## config.mk

```make
export PLATFORM = ihp-sg13g2
export DESIGN_NAME = cte_rgb_frame_writer
export DESIGN_NICKNAME = d
export VERILOG_FILES = /design/src/rtl/cte_rgb_frame_writer.sv
export SDC_FILE = /design/constraint.sdc
export NUM_CORES = 1
export LEC_CHECK = 0
export BUFFER_PORTS_ARGS = -buffer_cell sg13g2_buf_2
export CORE_ASPECT_RATIO = 0.7
export CORE_MARGIN = 20
export CORE_UTILIZATION = 30
export DETAILED_ROUTE_END_ITERATION = 10
export HOLD_SLACK_MARGIN = 0.15
export MAX_ROUTING_LAYER = Metal4
export PLACE_DENSITY = 0.48
export SLEW_MARGIN = 40
export SYNTH_ARGS = -nofsm -noshare
export SYNTH_HDL_FRONTEND = slang
export SYNTH_SLANG_ARGS = --single-unit
```

## constraint.sdc

```tcl
create_clock -name clk -period 1.8 [get_ports clk]
set_input_delay 0 -clock clk [delete_from_list [all_inputs] [get_ports clk]]
set_output_delay 0 -clock clk [all_outputs]
set_load 0.02 [all_outputs]
```

## src/rtl/cte_rgb_frame_writer.sv

```systemverilog
// Buffers engine RGB pixels in a FWFT FIFO and writes one frame to a linear frame-buffer port; overflow drops and flags.
// wr_data/wr_en follow a capture by one cycle; optional running write checksum under CTE_WR_CHKSUM_EN.
module cte_rgb_frame_writer #(
  parameter int DEPTH     = 4,
  parameter int ADDR_W    = 16,
  parameter int FRAME_PIX = 16384
) (
  input  logic                     clk,
  input  logic                     reset,
  input  logic                     start,
  input  logic                     out_valid,
  input  logic [23:0]              rgb_out,
  output logic                     wr_en,
  output logic [ADDR_W-1:0]        wr_addr,
  output logic [23:0]              wr_data,
  input  logic                     wr_ready,
  output logic [$clog2(DEPTH):0]   fifo_level,
  output logic                     overflow,
  output logic                     busy,
  output logic                     frame_done,
  output logic [23:0]              wr_chksum
);

  localparam int PW = $clog2(DEPTH);
  localparam int CW = $clog2(FRAME_PIX + 1);
  localparam logic [PW:0]       LEVEL_FULL = (PW+1)'(DEPTH);
  localparam logic [CW-1:0]     CNT_LAST   = CW'(FRAME_PIX - 1);
  localparam logic [ADDR_W-1:0] ADDR_LAST  = ADDR_W'(FRAME_PIX - 1);

  typedef enum logic [1:0] {
    S_IDLE,
    S_RUN,
    S_DRAIN
  } state_t;

  state_t            state_q;
  logic [PW-1:0]     wr_ptr_q;
  logic [PW-1:0]     rd_ptr_q;
  logic [PW:0]       level_q;
  logic [PW:0]       level_d;
  logic [CW-1:0]     cap_cnt_q;
  logic [ADDR_W-1:0] addr_q;
  logic              ovf_q;
  logic              done_q;
  logic [23:0]       mem_q [DEPTH];

  logic fifo_full;
  logic pop;
  logic capture;
  logic push;
  logic start_ok;

  assign fifo_full = (level_q == LEVEL_FULL);
  assign pop       = (level_q != '0) && wr_ready;
  assign capture   = (state_q == S_RUN) && out_valid;
  // A full FIFO still takes the pixel when the head leaves on the same edge.
  assign push      = capture && (!fifo_full || pop);
  assign start_ok  = (state_q == S_IDLE) && start;

  always_comb begin
    level_d = level_q;
    case ({push, pop})
      2'b10:   level_d = level_q + 1'b1;
      2'b01:   level_d = level_q - 1'b1;
      default: level_d = level_q;
    endcase
  end

  always_ff @(posedge clk) begin
    if (push) begin
      mem_q[wr_ptr_q] <= rgb_out;
    end
  end

  always_ff @(posedge clk) begin
    if (reset) begin
      state_q   <= S_IDLE;
      wr_ptr_q  <= '0;
      rd_ptr_q  <= '0;
      level_q   <= '0;
      cap_cnt_q <= '0;
      addr_q    <= '0;
      ovf_q     <= 1'b0;
      done_q    <= 1'b0;
    end else begin
      level_q <= level_d;
      done_q  <= 1'b0;
      if (push) begin
        wr_ptr_q <= wr_ptr_q + 1'b1;
      end
      if (pop) begin
        rd_ptr_q <= rd_ptr_q + 1'b1;
        addr_q   <= (addr_q == ADDR_LAST) ? '0 : addr_q + 1'b1;
      end
      case (state_q)
        S_IDLE: begin
          if (start) begin
            state_q   <= S_RUN;
            cap_cnt_q <= '0;
            addr_q    <= '0;
            ovf_q     <= 1'b0;
          end
        end
        S_RUN: begin
          if (capture) begin
            cap_cnt_q <= cap_cnt_q + 1'b1;
            if (fifo_full && !pop) begin
              ovf_q <= 1'b1;
            end
            if (cap_cnt_q == CNT_LAST) begin
              state_q <= S_DRAIN;
            end
          end
        end
        S_DRAIN: begin
          if (level_d == '0) begin
            state_q <= S_IDLE;
            done_q  <= 1'b1;
          end
        end
        default: state_q <= S_IDLE;
      endcase
    end
  end

`ifdef CTE_WR_CHKSUM_EN
  logic [23:0] chk_q;

  always_ff @(posedge clk) begin
    if (reset) begin
      chk_q <= '0;
    end else if (start_ok) begin
      chk_q <= '0;
    end else if (pop) begin
      chk_q <= chk_q + wr_data;
    end
  end

  assign wr_chksum = chk_q;
`else
  logic unused_start_ok;
  assign unused_start_ok = start_ok;
  assign wr_chksum       = '0;
`endif

  assign wr_en      = (level_q != '0);
  assign wr_addr    = addr_q;
  assign wr_data    = mem_q[rd_ptr_q];
  assign fifo_level = level_q;
  assign overflow   = ovf_q;
  assign busy       = (state_q != S_IDLE);
  assign frame_done = done_q;

endmodule

```

==> impl_metrics.toml, run 1 <==
[outcome]
outcome = "finished, violations left"
violations = "max-fanout violations"

[cts]
cts.sinks = 140
htree_levels = 5
cts_tree = "done"
ctsRootBufferMaster = "buf_8"
clock_transition_at_the_registers_of_the_reported_paths_ns = 0.03
postCtsSetupRepairBufs = 0
cts-root-to-sink-buffers = 3
cts-buffers-inserted = 49
clk_latency_ns = 0.37

[detailed_routing]
initialDrtViolationCount = 168
metal4RoutedLength_um = 68
wirelength_mm = 22.4
wl_per_cell_um = 26.9
avgViaCountPerCell = 5.31
dr.pass1.iters = 4
route.antenna.remaining_nets = 0
wl_metal3_mm = 10.9
routed-via-count = 4425
post-route-drc-count = 0
route.layer.metal2.wl_mm = 11.4

[worst_hold_path]
min_from = "rgb_out[5]"
worstHoldPathCells = 3
hold-path-endpoint = "mem_q[0][5]"
holdCritPathClass = "in -> reg"

[global_routing]
initial_antenna_violation_count = 0
globalRouteOverflowTotal = 0
gr-usage-all-layers = 0.0708
grt_first_pass_wirelength_mm = 34.9
vias_in_the_first_global_route = 4991
grt_start_max_net_pins = 17

[pwr]
vdd_ir_drop_max_mv = 7.92
power.density_mw_per_mm2 = 598
power_leakage_nw = 1620

[logic_synthesis]
synthTopCellsByCount = "dfrbpq_1 (140), mux2_1 (101), buf_1 (36)"
syn_area_mm2 = 0.0123
synth_area_leaders = "dfrbpq_1 (56%), mux2_1 (15%), mux4_1 (7.4%), buf_1 (2.1%), nand3_1 (1.8%)"
synth_top_cell_by_area = "dfrbpq_1"
ys_seq_area_frac = 0.556
yosys_register_bits = 140
synth.most_common_cell = "dfrbpq_1"
synthFlopType = "dfrbpq_1"
ys_types = 36
synthesis.instances = 528
synth_warn = 1
yosysTopAreaCellShare = 0.556
post_synthesis_average_cell_area_um2 = 23.4

[final_layout]
layout.core_utilization = 0.393
area_growth_syn_to_layout_pct = 28.2
multi_input_area_mm2 = 0.00468
n_antenna_cell = 0
layout-drive-gt1-share = 0.161
nNetsFinal = 852
fill_cells = 2497
seqCellArea_mm2 = 0.00686

[place]
dp_hpwl_mm = 16.8
buffer_ports.inserted = 75
gp_congestion = 0.635

[floorplanning]
fp.coreArea_mm2 = 0.0402
die_area_mm2 = 0.0592
start_util = 0.307
fp.dieW_um = 282
pin_count = 100
rows = 44
dieHeight_um = 210
taps = 0

[worst_setup_path]
worst-endpoint-arrival_ns = 1.73
number_of_cells_traversed_by_the_worst_register_to_register_path = 5
regToRegEndpoint = "mem_q[3][12]"
crit-reg2reg-launch = "state_q[0]"
crit_fanout = 7
critical_path.startpoint_type = "flip-flop"
required_ns = 2.05
cp-end-kind = "flip-flop"
reg2reg_setup_slack_ns = 0.31
timing.setup.critical_path_class = "reg -> reg"

[timing]
number_of_max_fanout_violations_in_the_final_report = 1
finalMaxSlewViolations = 0
slew_headroom = 0.846
totalNegativeSetupSlack_ns = 0
finalHoldViolations = 0
final_min_period_over_clock_period = 0.825
tightest_slew_ns = 0.386
fin_worst_skew_ns = 0.00629
finalSetupViolCount = 0
maxClockFrequency_ghz = 0.673
layout_min_cycle_time_ns = 1.49
unrepaired_setup_endpoints_after_global_routing = "false"

[flow_run]
max-cap-violations = 0
==> cell usage in the layout (no fill, tap or decap), types with 9 or more instances in the layout <==
cell             n
mux2_1         101
buf_1           34
tiehi          140
buf_8           33
buf_2           81
buf_16          16
mux4_1          24
a21oi_1         18
nand2_1          9
dfrbpq_1       140
nand4_1         14
xor2_1          13
dlygate4sd3_1   30
inv_1           20
nor2_1          29
nand3_1         24
tielo           24
o21ai_1         17
or3_1           10
==> critical path, stage by stage (launching register included) <==
cell and delay [ns]:
dfrbpq_1 0.23, nand3b_1 0.23, a21oi_2 0.15, nand3_1 0.36, buf_1 0.23, mux2_1 0.16
==> layout make-up <==
| type | instances | share of cell area |
|---|---|---|
| multi-input cells | 315 | 0.296 |
| flip-flops and latches | 140 | 0.434 |
| tie cells | 164 | 0.0753 |
| inverters | 8 | 0.00275 |
| clock buffers | 49 | 0.0951 |
| clock inverters | 12 | 0.00413 |
| repair buffers | 145 | 0.0931 |
==> worst max path at each step <==
stage	start	end	slack, ns	cells after the start
final	state_q[0]	mem_q[3][12]	0.31	5
after global routing	state_q[0]	mem_q[2][15]	0.18	5
after CTS	flip-flop	wr_data[0]	0.27	3
after detailed placement	fifo_level[2]	mem_q[1][16]	0.28	6
after global placement	fifo_level[2]	mem_q[1][13]	0.31	6
after floorplan	wr_addr[0]	wr_addr[15]	0.65	6
==> cells by family (layout without fill, tap and decap cells) <==
| group | Yosys count | after routing | share of synthesized area |
|---|---|---|---|
| buffers and inverters | 71 | 214 | 0.0634 |
| AND/OR/NAND/NOR | 135 | 135 | 0.108 |
| XOR/XNOR | 15 | 15 | 0.0177 |
| AO/OA/AOI/OAI | 40 | 40 | 0.0310 |
| multiplexers | 125 | 125 | 0.223 |
| flip-flops | 140 | 140 | 0.556 |
| other | 2 | 164 | 0.00118 |
==> sequential cells by signal (all words and copies together), names as in the netlist, named ones only <==
| register | cells |
|---|---|
| overflow | 1 |
| rd_ptr_q | 2 |
| frame_done | 1 |
| mem_q | 96 |
| wr_ptr_q | 2 |
| fifo_level | 3 |
| cap_cnt_q | 15 |
| wr_addr | 16 |
| state_q | 2 |
==> metal layers <==
layer | vias up | global-route usage | share of wire
Metal3 | 24 | 0.0923 | 0.49
Metal1 | 2453 | - | -
Metal5 | - | - | 0
Metal4 | 0 | 0 | 0.0030
Metal2 | 1948 | 0.114 | 0.51
==> repair_timing <==
item                                   CTS  global route
endpoints found under the hold margin  131             0
hold buffers                            30             0
gates resized for setup                  0             0
==> power breakdown <==
group          internal [mW]  total, mW  switching, mW
Clock                   2.65       3.79           1.13
Combinational          0.468      0.844          0.376
Sequential              4.69       4.82          0.128
Total                   7.81       9.45           1.64
==> metrics by stage <==
step	total power [mW]	instance area [µm²]	setup slack [ns]	std cells	hold WS, ns
floorplan	5.41	13500	0.648	690	0.118
global placement	5.66	13800	0.311	742	0.217
detailed placement	5.67	13800	0.282	742	0.221
CTS	9.55	15800	0.271	833	0.184
global route	9.81	15800	0.179	833	0.188
finish	9.45	15800	0.315	833	0.213
(Power assumes the default switching activity.)
==> inputs of run 2 (changes only) <==
ABC_AREA = 1   (was unset)
clock period = 1.5 ns   (was 1.8 ns; I/O delays follow)
==> impl_metrics.toml, run 2 <==
[outcome]
outcome = "finished, violations left"
violations = "max-fanout violations"

[pwr]
p_seq_frac = 0.485
vdd_ir_drop_max_mv = 15.1
power.density_mw_per_mm2 = 779
totalPowerFinal_mw = 12.4
power_leakage_nw = 1480
internal_power_mw = 9.71
clock_power_share = 0.365
p_sw_frac = 0.218
comb_power_share = 0.151
power.net_switching_mw = 2.71

[worst_setup_path]
timing.setup.critical_path_class = "reg -> reg"
path_common_cell = "nor3_2"
reg2reg_setup_slack_ns = 0.01
required_ns = 1.76
worstPathCellList = "inv_2 > nand2_2 > nand4_1 > nor3_2 > nand4_1 > nor3_2 > nand3_1 > buf_4 > nor3_2 > nand3_1 > buf_2 > nand2_2 > nor2_2"
critical_path.startpoint_type = "flip-flop"
cp-end-kind = "flip-flop"
critical_path.max_stage_delay_ns = 0.20
crit_fanout = 4
critical-path-slowest-cell = "dfrbpq_2"
worst-endpoint-arrival_ns = 1.74

[detailed_routing]
avgViaCountPerCell = 4.93
wl_metal3_mm = 11.2
metal4RoutedLength_um = 132
wl_per_cell_um = 20.7
wirelength_mm = 22.7
post-route-drc-count = 0
route.layer.metal2.wl_mm = 11.4
route.antenna.remaining_nets = 0
initialDrtViolationCount = 165
dr.pass1.iters = 4
routed-via-count = 5410

[logic_synthesis]
synthTopCellsByCount = "nand2_1 (166), dfrbpq_1 (140), o21ai_1 (101)"
syn_area_mm2 = 0.0117
proportion_of_synthesized_area_in_mux_cells = 0
synth-simple-area-share = 0.187
yosysTopAreaCellShare = 0.584
synthFlopType = "dfrbpq_1"
post_synthesis_average_cell_area_um2 = 15.7
ys_seq_area_frac = 0.584
ys_types = 26
yosys_register_bits = 140
synth_top_cell_by_area = "dfrbpq_1"
synth_area_leaders = "dfrbpq_1 (58%), nand2_1 (10%), o21ai_1 (7.8%), a21oi_1 (4.6%), buf_1 (4.1%)"
synth.most_common_cell = "nand2_1"
synthesis.instances = 747
synth_xor_area_frac = 0.00371
share_of_the_synthesized_area_in_compound_gates_ao_oa_aoi_oai = 0.150
synth_comb_area_leader = "simple AND/OR/NAND/NOR gates"
synth_warn = 1

[timing]
fin_worst_skew_ns = 0.0119
finalMaxSlewViolations = 0
final_min_period_over_clock_period = 0.991
tightest_slew_ns = 0.206
number_of_max_fanout_violations_in_the_final_report = 1
slew_headroom = 0.918
finalSetupViolCount = 0
unrepaired_setup_endpoints_after_global_routing = "true"
finalHoldViolations = 0
layout_min_cycle_time_ns = 1.49
maxClockFrequency_ghz = 0.673

[cts]
clk_latency_ns = 0.37
clock_transition_at_the_registers_of_the_reported_paths_ns = 0.03
htree_levels = 5
cts.sinks = 140
cts-buffers-inserted = 49
cts-root-to-sink-buffers = 3
cts_tree = "done"
ctsRootBufferMaster = "buf_8"

[global_routing]
globalRouteOverflowTotal = 0
gr-usage-all-layers = 0.0740
initial_antenna_violation_count = 0
grt_start_max_net_pins = 17
vias_in_the_first_global_route = 5869
grt_first_pass_wirelength_mm = 35.2

[worst_hold_path]
holdCritPathClass = "in -> reg"

[place]
area_after_dpl_mm2 = 0.0138
dp_hpwl_mm = 17.2
gp_congestion = 0.626
buffer_ports.inserted = 75

[floorplanning]
fp.coreArea_mm2 = 0.0384
pin_count = 100
dieHeight_um = 206
start_util = 0.306
taps = 0
die_area_mm2 = 0.0568
rows = 43
fp.dieW_um = 277

[flow_run]
max-cap-violations = 0

[final_layout]
area_growth_syn_to_layout_pct = 35.7
fill_cells = 2439
layout_cell_area_excl_fill_mm2 = 0.0159
layout-drive-gt1-share = 0.156
nNetsFinal = 1116
n_antenna_cell = 0
largest_reg_flops = 96
largest_register = "mem_q"
final_cell_mix = "nand2_1 (163), tiehi (140), dfrbpq_1 (137)"
layout.cells.most_common = "nand2_1"
-- run 2: layout make-up --
| class | count | area, µm² | area share |
|---|---|---|---|
| Clock inverter | 12 | 65.3 | 0.00410 |
| Clock buffer | 49 | 1500 | 0.0944 |
| Multi-Input combinational cell | 468 | 4050 | 0.254 |
| Sequential cell | 140 | 6860 | 0.431 |
| Tie cell | 164 | 1190 | 0.0747 |
| Inverter | 70 | 388 | 0.0244 |
| Timing Repair Buffer | 194 | 1880 | 0.118 |
-- run 2: power groups by stage --
stage | logic (mW) | clock network [mW] | registers [mW]
after CTS | 1.89 | 4.63 | 6.02
after global routing | 2.11 | 4.82 | 6.06
after floorplan | 1.15 | 0 | 6.03
final | 1.87 | 4.53 | 6.02
after detailed placement | 1.83 | 0 | 6.06
after global placement | 1.83 | 0 | 6.06
-- run 2: cell families after synthesis --
group	after synthesis
simple gates	277
compound gates	188
flops	140
buf+inv	137
xor+xnor	3
other cells	2
-- run 2: worst paths after layout --
check / from / end / cells past startpoint
setup / recovery: fifo_level[2] / wr_addr[14] / 13
hold / removal: reset / cap_cnt_q[10] / 3
hold reg to reg: state_q[0] / frame_done / 1
setup reg to reg: fifo_level[2] / wr_addr[14] / 13
-- run 2: metal layers --
metal	up-vias	share of wire	global-route usage
Metal2	2304	0.50	0.115
Metal1	3082	-	-
Metal5	-	0	-
Metal3	24	0.49	0.0998
Metal4	0	0.0058	0
-- run 2: per-stage QoR --
| step | hold WS (ns) | instances | setup slack [ns] | util | TNS, ns |
|---|---|---|---|---|---|
| after floorplan | 0.152 | 909 | -0.154 | - | -0.294 |
| after global placement | 0.199 | 998 | 0.0417 | 0.358 | 0 |
| after detailed placement | 0.196 | 998 | -0.0349 | 0.358 | -0.0521 |
| after CTS | 0.178 | 1089 | 0.00234 | 0.412 | 0 |
| after global routing | 0.190 | 1097 | -0.0973 | 0.415 | -0.395 |
| final | 0.184 | 1097 | 0.0140 | 0.415 | 0 |
-- run 2: critical path: cells and delay by family, from the launching register on --
family / cells / cell delay, ns
and+or+nand+nor: 10 / 0.94
buffers and inverters: 3 / 0.23
DFF: 1 / 0.20
-- run 2: what timing repair did --
action,CTS,global route
setup buffers,2,8
hold endpoints to repair,133,0
gates cloned,0,0
pin swaps,1,2
hold buffers,28,0
setup endpoints to repair,4,45
resized for setup,1,21
==> inputs of run 3 (changes only) <==
clock period = 1.4 ns   (was 1.5 ns; I/O delays follow)
==> impl_metrics.toml, run 3 (synthesized netlist as in run 2, its figures left out) <==
[outcome]
outcome = "finished, violations left"
violations = "max-fanout violations, negative setup slack"

[place]
gp_congestion = 0.620
place_worst_setup_slack_ns = -0.0499
buffer_ports.inserted = 75
dp_hpwl_mm = 17.1
area_after_dpl_mm2 = 0.0139

[floorplanning]
rows = 43
pin_count = 100
dieHeight_um = 206
die_area_mm2 = 0.0568
fp.coreArea_mm2 = 0.0384
fp.dieW_um = 277
taps = 0
start_util = 0.306

[worst_setup_path]
required_ns = 1.65
worstPathCellList = "nor2_2 > nand2_2 > nand4_1 > nor3_2 > nand4_1 > nor3_2 > nand3_1 > buf_4 > nor4_2 > nand3_1 > nor2b_2"
cp-end-kind = "flip-flop"
critical_path.max_stage_delay_ns = 0.18
number_of_cells_traversed_by_the_worst_register_to_register_path = 11
critical_path.startpoint_type = "flip-flop"
cpLargestDelayFamily = "simple AND/OR/NAND/NOR gates"
critical-path-slowest-cell = "dfrbpq_2"
crit_fanout = 3
path_depth = 11
critical_path.n_buffers_inverters = 1
worst-endpoint-arrival_ns = 1.68
timing.setup.critical_path_class = "reg -> reg"

[timing]
number_of_max_fanout_violations_in_the_final_report = 1
unrepaired_setup_endpoints_after_global_routing = "true"
final_min_period_over_clock_period = 1.02
finalSetupViolCount = 3
finalHoldViolations = 0
tightest_slew_ns = 0.192
finalMaxSlewViolations = 0
slew_headroom = 0.923
maxClockFrequency_ghz = 0.701
fin_worst_skew_ns = 0.00724
layout_setup_ws_ns = -0.0264
layout_min_cycle_time_ns = 1.43

[detailed_routing]
wl_metal3_mm = 11.0
initialDrtViolationCount = 120
dr.pass1.iters = 4
route.antenna.remaining_nets = 0
routed-via-count = 5438
avgViaCountPerCell = 4.89
route.layer.metal2.wl_mm = 11.8
metal4RoutedLength_um = 33
wl_per_cell_um = 20.5
post-route-drc-count = 0
wirelength_mm = 22.9

[worst_hold_path]
holdCritPathClass = "in -> reg"
worstHoldPathCells = 3

[global_routing]
gr-usage-all-layers = 0.0734
initial_antenna_violation_count = 0
grtUsagemetal3 = 0.0992
global_route.usage.metal4 = 0
grt_first_pass_wirelength_mm = 35.3
busiest_layer = "Metal2"
grt_start_max_net_pins = 17
vias_in_the_first_global_route = 5832
metal2_grt_util = 0.113
globalRouteOverflowTotal = 0

[pwr]
power_leakage_nw = 1460
power.density_mw_per_mm2 = 822
totalPowerFinal_mw = 13.4
vdd_ir_drop_max_mv = 15.5

[final_layout]
largest_register = "mem_q"
largest_reg_flops = 96
layout.cells.most_common = "nand2_1"
nNetsFinal = 1132
n_antenna_cell = 0
layout_cell_area_excl_fill_mm2 = 0.0163
area_growth_syn_to_layout_pct = 38.8
layout-drive-gt1-share = 0.190
fill_cells = 2409
final_cell_mix = "nand2_1 (162), tiehi (140), dfrbpq_1 (134)"
seqCellArea_mm2 = 0.00687
layout.core_utilization = 0.425
multi_input_area_mm2 = 0.00410

[cts]
cts-buffers-inserted = 49
clk_latency_ns = 0.37
cts_tree = "done"
cts-root-to-sink-buffers = 3
htree_levels = 5
ctsRootBufferMaster = "buf_8"
clock_transition_at_the_registers_of_the_reported_paths_ns = 0.03
cts.sinks = 140

[flow_run]
max-cap-violations = 0
==> run 3: cell count changes in the layout (fill, tap and decap cells not counted), moves of 5 or more <==
| cell | delta |
|---|---|
| buf_8 | +7 |
| buf_1 | -6 |
| buf_2 | +9 |
| buf_4 | +6 |
| inv_2 | +5 |
| inv_1 | -5 |
==> run 3: power by group <==
part           internal, mW  switching (mW)
Clock                  3.41            1.46
Combinational         0.805            1.28
Sequential             6.24           0.198
Total                  10.5            2.95
==> run 3: metal layers <==
metal | share of wire | vias to the layer above
Metal1 | - | 3123
Metal2 | 0.52 | 2306
Metal3 | 0.48 | 9
Metal4 | 0.0014 | 0
Metal5 | 0 | -
==> run 3: path summary, 6_finish.rpt <==
path	start	to	slack (ns)
min reg2reg	state_q[0]	frame_done	0.27
min	reset	cap_cnt_q[10]	0.19
max	fifo_level[1]	wr_addr[15]	-0.03
max reg2reg	fifo_level[1]	wr_addr[15]	-0.03
==> run 3: tightest hold or removal path: stages <==
cell	delay (ns)
dlygate4sd3_1	0.35
buf_2	0.12
a221oi_1	0.05
==> run 3: stage by stage <==
stage / instances / TNS, ns / hold WS [ns]
floorplan: 909 / -0.767 / 0.152
global placement: 1009 / -0.0542 / 0.197
detailed placement: 1009 / -0.108 / 0.199
CTS: 1100 / -0.0930 / 0.187
global route: 1113 / -1.11 / 0.178
finish: 1113 / -0.0489 / 0.195
==> run 3: what timing repair did <==
item,in CTS,in global routing
pin swaps,1,12
hold buffers,28,0
gates resized for setup,7,57
endpoints found under the setup margin,24,102
setup buffers,2,15
hold endpoints to repair,128,0
==> run 3: area by class of cell <==
type | instances | share of cell area
flip-flops and latches | 140 | 0.421
multi-input cells | 468 | 0.252
repair buffers | 210 | 0.133
clock buffers | 49 | 0.0923
clock inverters | 12 | 0.00401
inverters | 70 | 0.0244
tie cells | 164 | 0.0730
